==> src/rtl/writeback_arbiter.sv <==
// Register-file write-port arbiter: merges 1-cycle ALU results with buffered
// load returns and tracks outstanding loads per destination register.
module writeback_arbiter #(
  parameter int unsigned XLEN     = 32,
  parameter int unsigned RA_W     = 5,
  parameter int unsigned LQ_DEPTH = 2
) (
  input  logic            clk,
  input  logic            reset,
  input  logic            alu_valid,
  input  logic [RA_W-1:0] alu_rd,
  input  logic [XLEN-1:0] alu_data,
  output logic            alu_ready,
  input  logic            ld_issue,
  input  logic [RA_W-1:0] ld_issue_rd,
  input  logic            ld_valid,
  input  logic [RA_W-1:0] ld_rd,
  input  logic [XLEN-1:0] ld_data,
  output logic            ld_ready,
  input  logic [RA_W-1:0] chk_rs1,
  input  logic [RA_W-1:0] chk_rs2,
  output logic            hazard,
  output logic            RegWrite,
  output logic [RA_W-1:0] Rd,
  output logic [XLEN-1:0] Write_data
);

  localparam int unsigned NREG = 1 << RA_W;
  localparam int unsigned PW   = $clog2(LQ_DEPTH);
  localparam int unsigned CW   = $clog2(LQ_DEPTH + 1);

  logic [RA_W-1:0] fifo_rd_q   [LQ_DEPTH];
  logic [XLEN-1:0] fifo_data_q [LQ_DEPTH];
  logic [PW-1:0]   rd_ptr_q, rd_ptr_d, wr_ptr_q, wr_ptr_d;
  logic [CW-1:0]   count_q, count_d;
  logic [NREG-1:0] pend_q, pend_d;
  logic            we_q, we_d;
  logic [RA_W-1:0] rd_q, rd_d;
  logic [XLEN-1:0] data_q, data_d;

  logic full, empty, push, pop, sel_alu;

  // Every decision uses start-of-cycle occupancy, so a full FIFO refuses a
  // push even in the cycle it pops, and a fresh push is never popped at once.
  always_comb begin
    full      = (count_q == CW'(LQ_DEPTH));
    empty     = (count_q == '0);
    ld_ready  = !full;
    alu_ready = !full;
    push      = ld_valid && !full;
    pop       = full || (!alu_valid && !empty);
    sel_alu   = !full && alu_valid;
    hazard    = pend_q[chk_rs1] | pend_q[chk_rs2];
  end

  always_comb begin
    rd_ptr_d = rd_ptr_q;
    wr_ptr_d = wr_ptr_q;
    count_d  = count_q;
    pend_d   = pend_q;
    we_d     = 1'b0;
    rd_d     = rd_q;
    data_d   = data_q;
    if (pop) begin
      rd_ptr_d = rd_ptr_q + 1'b1;
      we_d     = (fifo_rd_q[rd_ptr_q] != '0);
      rd_d     = fifo_rd_q[rd_ptr_q];
      data_d   = fifo_data_q[rd_ptr_q];
      pend_d[fifo_rd_q[rd_ptr_q]] = 1'b0;
    end else if (sel_alu) begin
      we_d   = (alu_rd != '0);
      rd_d   = alu_rd;
      data_d = alu_data;
    end
    if (push) begin
      wr_ptr_d = wr_ptr_q + 1'b1;
    end
    count_d = count_q + CW'(push) - CW'(pop);
    // Issue is applied after the pop clear so a same-cycle re-issue keeps the bit.
    if (ld_issue && ld_issue_rd != '0) begin
      pend_d[ld_issue_rd] = 1'b1;
    end
    pend_d[0] = 1'b0;
  end

  always_ff @(posedge clk) begin
    if (reset) begin
      rd_ptr_q <= '0;
      wr_ptr_q <= '0;
      count_q  <= '0;
      pend_q   <= '0;
      we_q     <= 1'b0;
      rd_q     <= '0;
      data_q   <= '0;
    end else begin
      rd_ptr_q <= rd_ptr_d;
      wr_ptr_q <= wr_ptr_d;
      count_q  <= count_d;
      pend_q   <= pend_d;
      we_q     <= we_d;
      rd_q     <= rd_d;
      data_q   <= data_d;
    end
  end

  always_ff @(posedge clk) begin
    if (!reset && push) begin
      fifo_rd_q[wr_ptr_q]   <= ld_rd;
      fifo_data_q[wr_ptr_q] <= ld_data;
    end
  end

  assign RegWrite   = we_q;
  assign Rd         = rd_q;
  assign Write_data = data_q;

endmodule

==> config.mk <==
export PLATFORM = asap7
export DESIGN_NAME = writeback_arbiter
export DESIGN_NICKNAME = d
export VERILOG_FILES = /design/src/rtl/writeback_arbiter.sv
export SDC_FILE = /design/constraint.sdc
export NUM_CORES = 1
export LEC_CHECK = 0
export BUFFER_PORTS_ARGS = -buffer_cell BUFx3_ASAP7_75t_R
export CAP_MARGIN = 20
export CORE_UTILIZATION = 35
export CORNER = TC
export DETAILED_ROUTE_END_ITERATION = 7
export GPL_TIMING_DRIVEN = 0
export SLEW_MARGIN = 20
export SYNTH_ARGS = -nofsm -noshare
export SYNTH_HDL_FRONTEND = slang
export SYNTH_SLANG_ARGS = --single-unit
==> constraint.sdc <==
# times in ps, capacitances in fF
create_clock -name clk -period 580 [get_ports clk]
set_input_delay 174 -clock clk [delete_from_list [all_inputs] [get_ports clk]]
set_output_delay 174 -clock clk [all_outputs]
set_load 5 [all_outputs]
==> results of run 1 <==
==> flip-flops by register name, summed over array words and instances (netlist names), named ones only <==
| signal | count |
|---|---|
| count_q | 2 |
| fifo_rd_q | 10 |
| Rd | 5 |
| Write_data | 32 |
| fifo_data_q | 64 |
| pend_q | 31 |
| rd_ptr_q | 1 |
| RegWrite | 1 |
| wr_ptr_q | 1 |
==> logic make-up (layout without fill, tap and decap cells) <==
logic type,count (synthesis),after routing
flops,148,148
compound gates,261,261
buf+inv,163,324
xor+xnor,2,2
simple gates,310,310
==> through the flow <==
step / setup slack [ps] / std cells / hold WS, ps / total power [mW]
after floorplan: 38.2 / 884 / 56.4 / 0.613
after detailed placement: 12.1 / 1143 / 57.8 / 0.669
after global placement: 11.7 / 1143 / 58.6 / 0.668
after CTS: 11.7 / 1175 / 58.7 / 0.954
final: 12.9 / 1175 / 57.6 / 0.949
after global routing: 5.85 / 1175 / 61.3 / 0.975
==> power by group <==
group / internal (mW) / switching, mW / leakage, nW
logic: 0.127 / 0.121 / 72.3
clock network: 0.160 / 0.131 / 7.54
registers: 0.377 / 0.0329 / 33.6
total: 0.664 / 0.285 / 113
==> final timing paths <==
check	endpoint	from	cells past startpoint	slack [ps]
hold / removal	Rd[0]	Rd[0]	1	58
setup / recovery	hazard	chk_rs1[2]	9	13
setup reg to reg	Write_data[0]	count_q[0]	6	286
hold reg to reg	Rd[0]	Rd[0]	1	58
==> per-layer routing <==
metal	track usage	part of all wire	routed length, um	vias up
M1	-	-	-	3269
M2	0.185	0.42	1090	4380
M3	0.161	0.48	1230	384
M4	0.0239	0.066	171	97
M5	0.0240	0.038	98	0
M6	0	0	0	0
M7	0	0	0	-
==> cell type report <==
class	count	area [um2]
Fill cell	1635	179
Inverter	106	4.68
Buffer	57	5.77
Clock inverter	11	1.69
Clock buffer	21	4.20
Tap cell	130	3.79
Sequential cell	148	43.2
Timing Repair Buffer	129	11.3
Multi-Input combinational cell	573	55.4
==> Yosys cell counts <==
master	count
OR3x1	47
AND4x1	8
BUFx3	6
AO221x1	2
AND3x1	22
NAND3x1	1
OA21x2	4
BUFx2	32
DFFHQNx1	148
OA211x2	92
NAND2x2	2
AO21x1	116
NOR2x1	78
OR4x1	5
AOI221x1	2
OA222x2	1
OR2x2	4
OR5x1	1
BUFx5	1
AO32x1	3
BUFx4f	2
BUFx6f	14
INVx1	105
AOI211x1	4
INVx4	1
BUFx12f	2
AND2x2	57
OAI21x1	1
AOI21x1	36
XNOR2x2	2
NAND2x1	85
==> impl_metrics.ini, run 1 <==
[die]
ios = 135
die_h_um = 19.6
core_um2 = 309
start_util = 0.353
rows = 65
die_width_um = 19.6
dieArea_um2 = 386

[clock_network]
cts_resized = 0
clk_pin_slew_worst_paths_ps = 16
h-tree-depth = 4
cts_buffers = 17
insertion_delay_ps = 86
clock_path_buffers = 2
ctsHoldBuffers = 0
clock-root-buffer = BUFx4
tritoncts = done
postCtsSetupBuffers = 0
numClockSinks = 148

[yosys]
ys_ff_latch = 148
syn_inst = 884
synth_area_per_cell_um2 = 0.123
syn-num-nets = 978
synth_comb_area_leader = compound AO/OA/AOI/OAI gates
synth-simple-area-share = 0.253
synthAdderAreaFrac = 0
syn_area_um2 = 109
synthXorXnorAreaFrac = 0.00294
synth_compound_area_frac = 0.253
seq_area_frac_synth = 0.396
ys_warn_count = 1
yosys.area.top_type_share = 0.396
yosysTopAreaCell = DFFHQNx1
synth_area_leaders = DFFHQNx1, OA211x2, AO21x1
yosysUniqueCellTypes = 31

[worst_setup_path]
end_kind = primary output
crit_path_max_fanout = 10
required_ps = 406
critPathLaunchType = input pin
crit_type = input pin to primary output
worstPathArrival_ps = 393
crit_family = simple AND/OR/NAND/NOR gates
path_buf_inv = 3
path_cells = BUFx3 -> BUFx2 -> NAND2x1 -> OA211x2 -> OR3x1 -> AND3x1 -> OR3x1 -> AO221x1 -> BUFx3
cp_slowest_cell = OA211x2
cpPeakStageDelay_ps = 35

[placed_design]
io_buffers = 129
dp_hpwl_um = 1980
gp_congestion = 0.567
placedInstanceArea_um2 = 124

[job]
cap_violations = 0

[sta]
finalCritPeriodShare = 0.978
rsz0062_at_grt = false
slew_violations = 0
clock_skew_ps = 6.38
tightest_slew_ps = 89.5
fin_setup_tns_ps = 0
min_period_ps = 567
slew_headroom = 0.720
setup_violations = 0
clock.fmax_ghz = 1.76
hold_violations = 0

[grt]
grt_pass1_wl_um = 3920
grt_max_degree = 17
overflow = 0
grt_pass1_vias = 7559
grt_util_all_layers = 0.0810

[routing]
wl_per_cell_um = 2.20
viasPerCell = 6.92
drtIter0Drc = 234
vias = 8130
drtPass1Iterations = 4
wl_um = 2590
remaining_drc_errors = 0
ant_nets = 0

[power_and_ir_drop]
ir_worst_vdd_uv = 2050
power_leakage_nw = 113
cellPowerDensity_mw_per_mm2 = 7300

[final_layout]
fin_nets = 1126
layout_commonest_cell = DFFHQNx1
final_cell_mix = DFFHQNx1, BUFx3, AO21x1
syn_to_final_growth_pct = 19.2
drive_gt1_frac = 0.365
diodes = 0
design_area_um2 = 130
fin_util = 0.421

[worst_hold_path]
hold_class = flop to flop

[status]
status = complete, no violations
No activity file was read; power rests on OpenSTA's default activity.
==> run 2: changes to the inputs <==
--- a/config.mk
+++ b/config.mk
@@ -5,10 +5,11 @@
 export SDC_FILE = /design/constraint.sdc
 export NUM_CORES = 1
 export LEC_CHECK = 0
-export BUFFER_PORTS_ARGS = -buffer_cell BUFx3_ASAP7_75t_R
+export BUFFER_PORTS_ARGS = -buffer_cell BUFx2_ASAP7_75t_R
 export CAP_MARGIN = 20
 export CORE_UTILIZATION = 35
 export CORNER = TC
+export CTS_BUF_LIST = BUFx16f_ASAP7_75t_R
 export DETAILED_ROUTE_END_ITERATION = 7
 export GPL_TIMING_DRIVEN = 0
 export SLEW_MARGIN = 20
==> constraint.sdc (replaced) <==
# times in ps, capacitances in fF
create_clock -name clk -period 620 [get_ports clk]
set_input_delay 186 -clock clk [delete_from_list [all_inputs] [get_ports clk]]
set_output_delay 186 -clock clk [all_outputs]
set_load 5 [all_outputs]
==> impl_metrics.ini, run 2 (synthesis results as in run 1) <==
[placed_design]
place_ws_ps = 19.9
dp_hpwl_um = 1990
placedCellCount = 1143
gp_congestion = 0.579
placedInstanceArea_um2 = 122
io_buffers = 129

[grt]
grt_max_degree = 17
overflow = 0
grt_pass1_vias = 7703
grt_util_all_layers = 0.0832
grt_pass1_wl_um = 4030

[status]
status = complete, no violations

[sta]
min_period_ps = 603
clock_skew_ps = 8.91
whs_ps = 58.3
slew_headroom = 0.731
rsz0062_at_grt = false
finalCritPeriodShare = 0.972
setup_violations = 0
hold_violations = 0
clock.fmax_ghz = 1.66
slew_violations = 0
tightest_slew_ps = 86.1
setup_slack_ps = 17.2
fin_setup_tns_ps = 0

[worst_setup_path]
regToRegSetupSlack_ps = 323
worstPathArrival_ps = 417
r2r_end = Write_data[30]
crit_path_max_fanout = 10
ff2ff_path_depth = 6
critPathLaunchType = input pin
required_ps = 434
worstReg2RegStart = count_q[0]
end_kind = primary output
crit_type = input pin to primary output

[clock_network]
tritoncts = done
h-tree-depth = 4
cts_resized = 0
clock-root-buffer = BUFx16f
numClockSinks = 148
clock_path_buffers = 2
clk_pin_slew_worst_paths_ps = 11
ctsHoldBuffers = 0
insertion_delay_ps = 62
cts_buffers = 17
postCtsSetupBuffers = 0

[final_layout]
regMostFlops = fifo_data_q
fin_cells = 1174
design_area_um2 = 129
seq_area_um2 = 43.2
layout_commonest_cell = BUFx2
fin_util = 0.418
multi_input_area_um2 = 55.4
largest_reg_flops = 64
syn_to_final_growth_pct = 18.6
diodes = 0
nFillCells = 1626
drive_gt1_frac = 0.363
fin_nets = 1126
final_cell_mix = BUFx2, DFFHQNx1, AO21x1

[routing]
vias = 8203
wl_per_cell_um = 2.24
remaining_drc_errors = 0
drtIter0Drc = 198
wl_um = 2630
viasPerCell = 6.99
drtPass1Iterations = 4
ant_nets = 0

[job]
cap_violations = 0

[worst_hold_path]
hold_end = Rd[0]
hold_depth = 1
hold_class = flop to flop
min_from = Rd[0]

[die]
core_um2 = 309
dieArea_um2 = 386
die_h_um = 19.6
rows = 65
start_util = 0.353
die_width_um = 19.6
ios = 135

[power_and_ir_drop]
power_leakage_nw = 112
cellPowerDensity_mw_per_mm2 = 7420
power.total_mw = 0.959
ir_worst_vdd_uv = 2890
## run 2: cell count changes in the layout (fill, tap and decap cells not counted), moves of 3 or more
cell / change
BUFx3: -129
INVx2: +3
BUFx16f: +19
BUFx2: +128
BUFx10: -17
## run 2: worst max-delay path by stage
stage	startpoint	to	slack, ps	cells past startpoint
final	chk_rs1[2]	hazard	17	9
after floorplan	chk_rs1[0]	hazard	54	7
after global placement	chk_rs1[2]	hazard	20	9
after CTS	chk_rs1[2]	hazard	19	9
after global routing	chk_rs1[2]	hazard	12	9
after detailed placement	chk_rs1[2]	hazard	20	9
## run 2: final cells by class
cell class,instances,share of cell area
buffer,57,0.0447
clock buffer,19,0.0472
clock inverter,12,0.00733
inverter,106,0.0362
multi-input combinational,573,0.429
sequential,148,0.334
tap,130,0.0293
timing repair buffer,129,0.0728
## run 2: per-layer routing
metal / vias to the layer above / track usage / wire [um]
M1: 3268 / - / -
M2: 4444 / 0.189 / 1100
M3: 408 / 0.166 / 1250
M4: 83 / 0.0254 / 194
M5: 0 / 0.0237 / 97
M6: 0 / 0 / 0
M7: - / 0 / 0
## run 2: worst max-delay path: stages
cell and delay, ps:
BUFx2 15, BUFx2 31, NAND2x1 11, OA211x2 36, OR3x1 30, AND3x1 19, OR3x1 29, AO221x1 30
BUFx2 28
## run 2: report_power, final
group | switching, mW | leakage (nW) | total (mW) | internal (mW)
Combinational | 0.113 | 67.6 | 0.226 | 0.112
Sequential | 0.0311 | 33.6 | 0.386 | 0.355
Clock | 0.131 | 10.8 | 0.348 | 0.217
Total | 0.275 | 112 | 0.959 | 0.684
==> run 3: changes to the inputs <==
--- a/config.mk
+++ b/config.mk
@@ -5,6 +5,7 @@
 export SDC_FILE = /design/constraint.sdc
 export NUM_CORES = 1
 export LEC_CHECK = 0
+export ABC_AREA = 1
 export BUFFER_PORTS_ARGS = -buffer_cell BUFx2_ASAP7_75t_R
 export CAP_MARGIN = 20
 export CORE_UTILIZATION = 35
==> impl_metrics.ini, run 3 <==
[yosys]
syn_area_um2 = 114
yosysTopAreaCell = DFFHQNx1
ys_warn_count = 1
seq_area_frac_synth = 0.379
ys_ff_latch = 148
yosys.area.top_type_share = 0.379
yosysMostFrequentCell = DFFHQNx1
synth_area_per_cell_um2 = 0.120
synth.cells.most_frequent = DFFHQNx1, AO21x1, INVx1
synth_area_leaders = DFFHQNx1, AO21x1, AOI21x1
synth_ff_type = DFFHQNx1
syn_inst = 951
yosysUniqueCellTypes = 26
async_reset_ff_frac = 0
syn-num-nets = 1045

[placed_design]
gp_congestion = 0.575
dp_hpwl_um = 2150
io_buffers = 128
placedCellCount = 1211
place_ws_ps = 32.8

[clock_network]
cts_buffers = 17
clock-root-buffer = BUFx16f
h-tree-depth = 4
cts_resized = 0
numClockSinks = 148
postCtsSetupBuffers = 0
clock_path_buffers = 2
tritoncts = done
clk_pin_slew_worst_paths_ps = 12
insertion_delay_ps = 59
ctsHoldBuffers = 0

[worst_setup_path]
end_kind = primary output
required_ps = 434
worstPathArrival_ps = 401
critPathLaunchType = input pin
worstReg2RegStart = count_q[0]
crit_path_max_fanout = 10
crit_type = input pin to primary output
startpoint = chk_rs2[0]

[job]
cap_violations = 0

[sta]
min_period_ps = 587
fin_setup_tns_ps = 0
clock_skew_ps = 6.09
tightest_slew_ps = 90.1
setup_slack_ps = 33.4
slew_headroom = 0.719
clock.fmax_ghz = 1.70
rsz0062_at_grt = false
hold_violations = 0
slew_violations = 0
finalCritPeriodShare = 0.946
setup_violations = 0

[final_layout]
final_cell_mix = BUFx2, DFFHQNx1, AO21x1
layout_commonest_cell = BUFx2
drive_gt1_frac = 0.313
fin_cells = 1243
regMostFlops = fifo_data_q
largest_reg_flops = 64
syn_to_final_growth_pct = 18.2
fin_nets = 1192
diodes = 0

[grt]
grt_max_degree = 17
grt_util_all_layers = 0.0831
overflow = 0
grt_pass1_vias = 7836
grt_pass1_wl_um = 4170

[worst_hold_path]
min_from = fifo_data_q[1][5]
hold_class = flop to flop

[die]
rows = 66
die_h_um = 20.0
ios = 135
dieArea_um2 = 402
start_util = 0.355
core_um2 = 320
die_width_um = 20.0

[routing]
wl_um = 2730
remaining_drc_errors = 0
vias = 8334
ant_nets = 0
viasPerCell = 6.70
drtPass1Iterations = 4
drtIter0Drc = 127
wl_per_cell_um = 2.19

[status]
status = complete, no violations

[power_and_ir_drop]
cellPowerDensity_mw_per_mm2 = 11400
power_leakage_nw = 115
ir_worst_vdd_uv = 4010
-- run 3: power breakdown --
group | total (mW) | leakage [nW] | switching [mW] | internal, mW
registers | 0.528 | 33.5 | 0.0636 | 0.464
logic | 0.632 | 70.3 | 0.340 | 0.293
clock network | 0.368 | 11.6 | 0.131 | 0.237
total | 1.53 | 115 | 0.534 | 0.994
-- run 3: logic make-up (layout without fill, tap and decap cells) --
family / Yosys count / in the layout / synth area share
xor gates and xnor gates: 2 / 2 / 0.00282
buffers and inverters: 192 / 352 / 0.101
AOI/OAI and AO/OA: 357 / 357 / 0.320
DFF: 148 / 148 / 0.379
and+or+nand+nor: 252 / 252 / 0.197
-- run 3: layer usage --
layer  global-route usage  up-vias  part of all wire  routed length (um)
M1                      -     3401                 -                   -
M2                  0.185     4451              0.41                1110
M3                  0.166      374              0.48                1300
M4                 0.0219      108             0.065                 177
M5                 0.0324        0             0.052                 143
M6                      0        0                 0                   0
M7                      0        -                 0                   0
-- run 3: layout make-up --
| class | instances | area, um2 |
|---|---|---|
| fillers | 1673 | 186 |
| multi-input cells | 611 | 59.2 |
| flip-flops and latches | 148 | 43.2 |
| repair buffers | 128 | 9.33 |
| clock buffers | 21 | 6.74 |
| inverters | 130 | 5.76 |
| plain buffers | 62 | 5.74 |
| well taps | 132 | 3.85 |
| clock inverters | 11 | 0.802 |
-- run 3: critical path: stages --
cell	delay, ps
BUFx2	16
BUFx3	30
BUFx3	38
NOR2x1	18
OAI21x1	16
NOR2x1	14
OAI21x1	15
AOI21x1	12
NOR2x1	14
NAND2x1	9
BUFx2	27
-- run 3: final timing paths --
| check | slack [ps] | endpoint | depth (start not counted) |
|---|---|---|---|
| max | 33 | hazard | 11 |
| min | 65 | fifo_data_q[1][5] | 2 |
| max reg2reg | 340 | Write_data[7] | 7 |
| min reg2reg | 65 | fifo_data_q[1][5] | 2 |
-- run 3: stage by stage --
stage,instance area [um2],util,hold slack (ps),power [mW]
2_1_floorplan,114,-,62.9,1.06
3_3_place_gp,127,0.397,64.5,1.17
3_5_place_dp,127,0.397,64.4,1.17
4_1_cts,135,0.420,64.8,1.53
5_1_grt,135,0.420,66.2,1.58
6_report,135,0.420,64.8,1.53
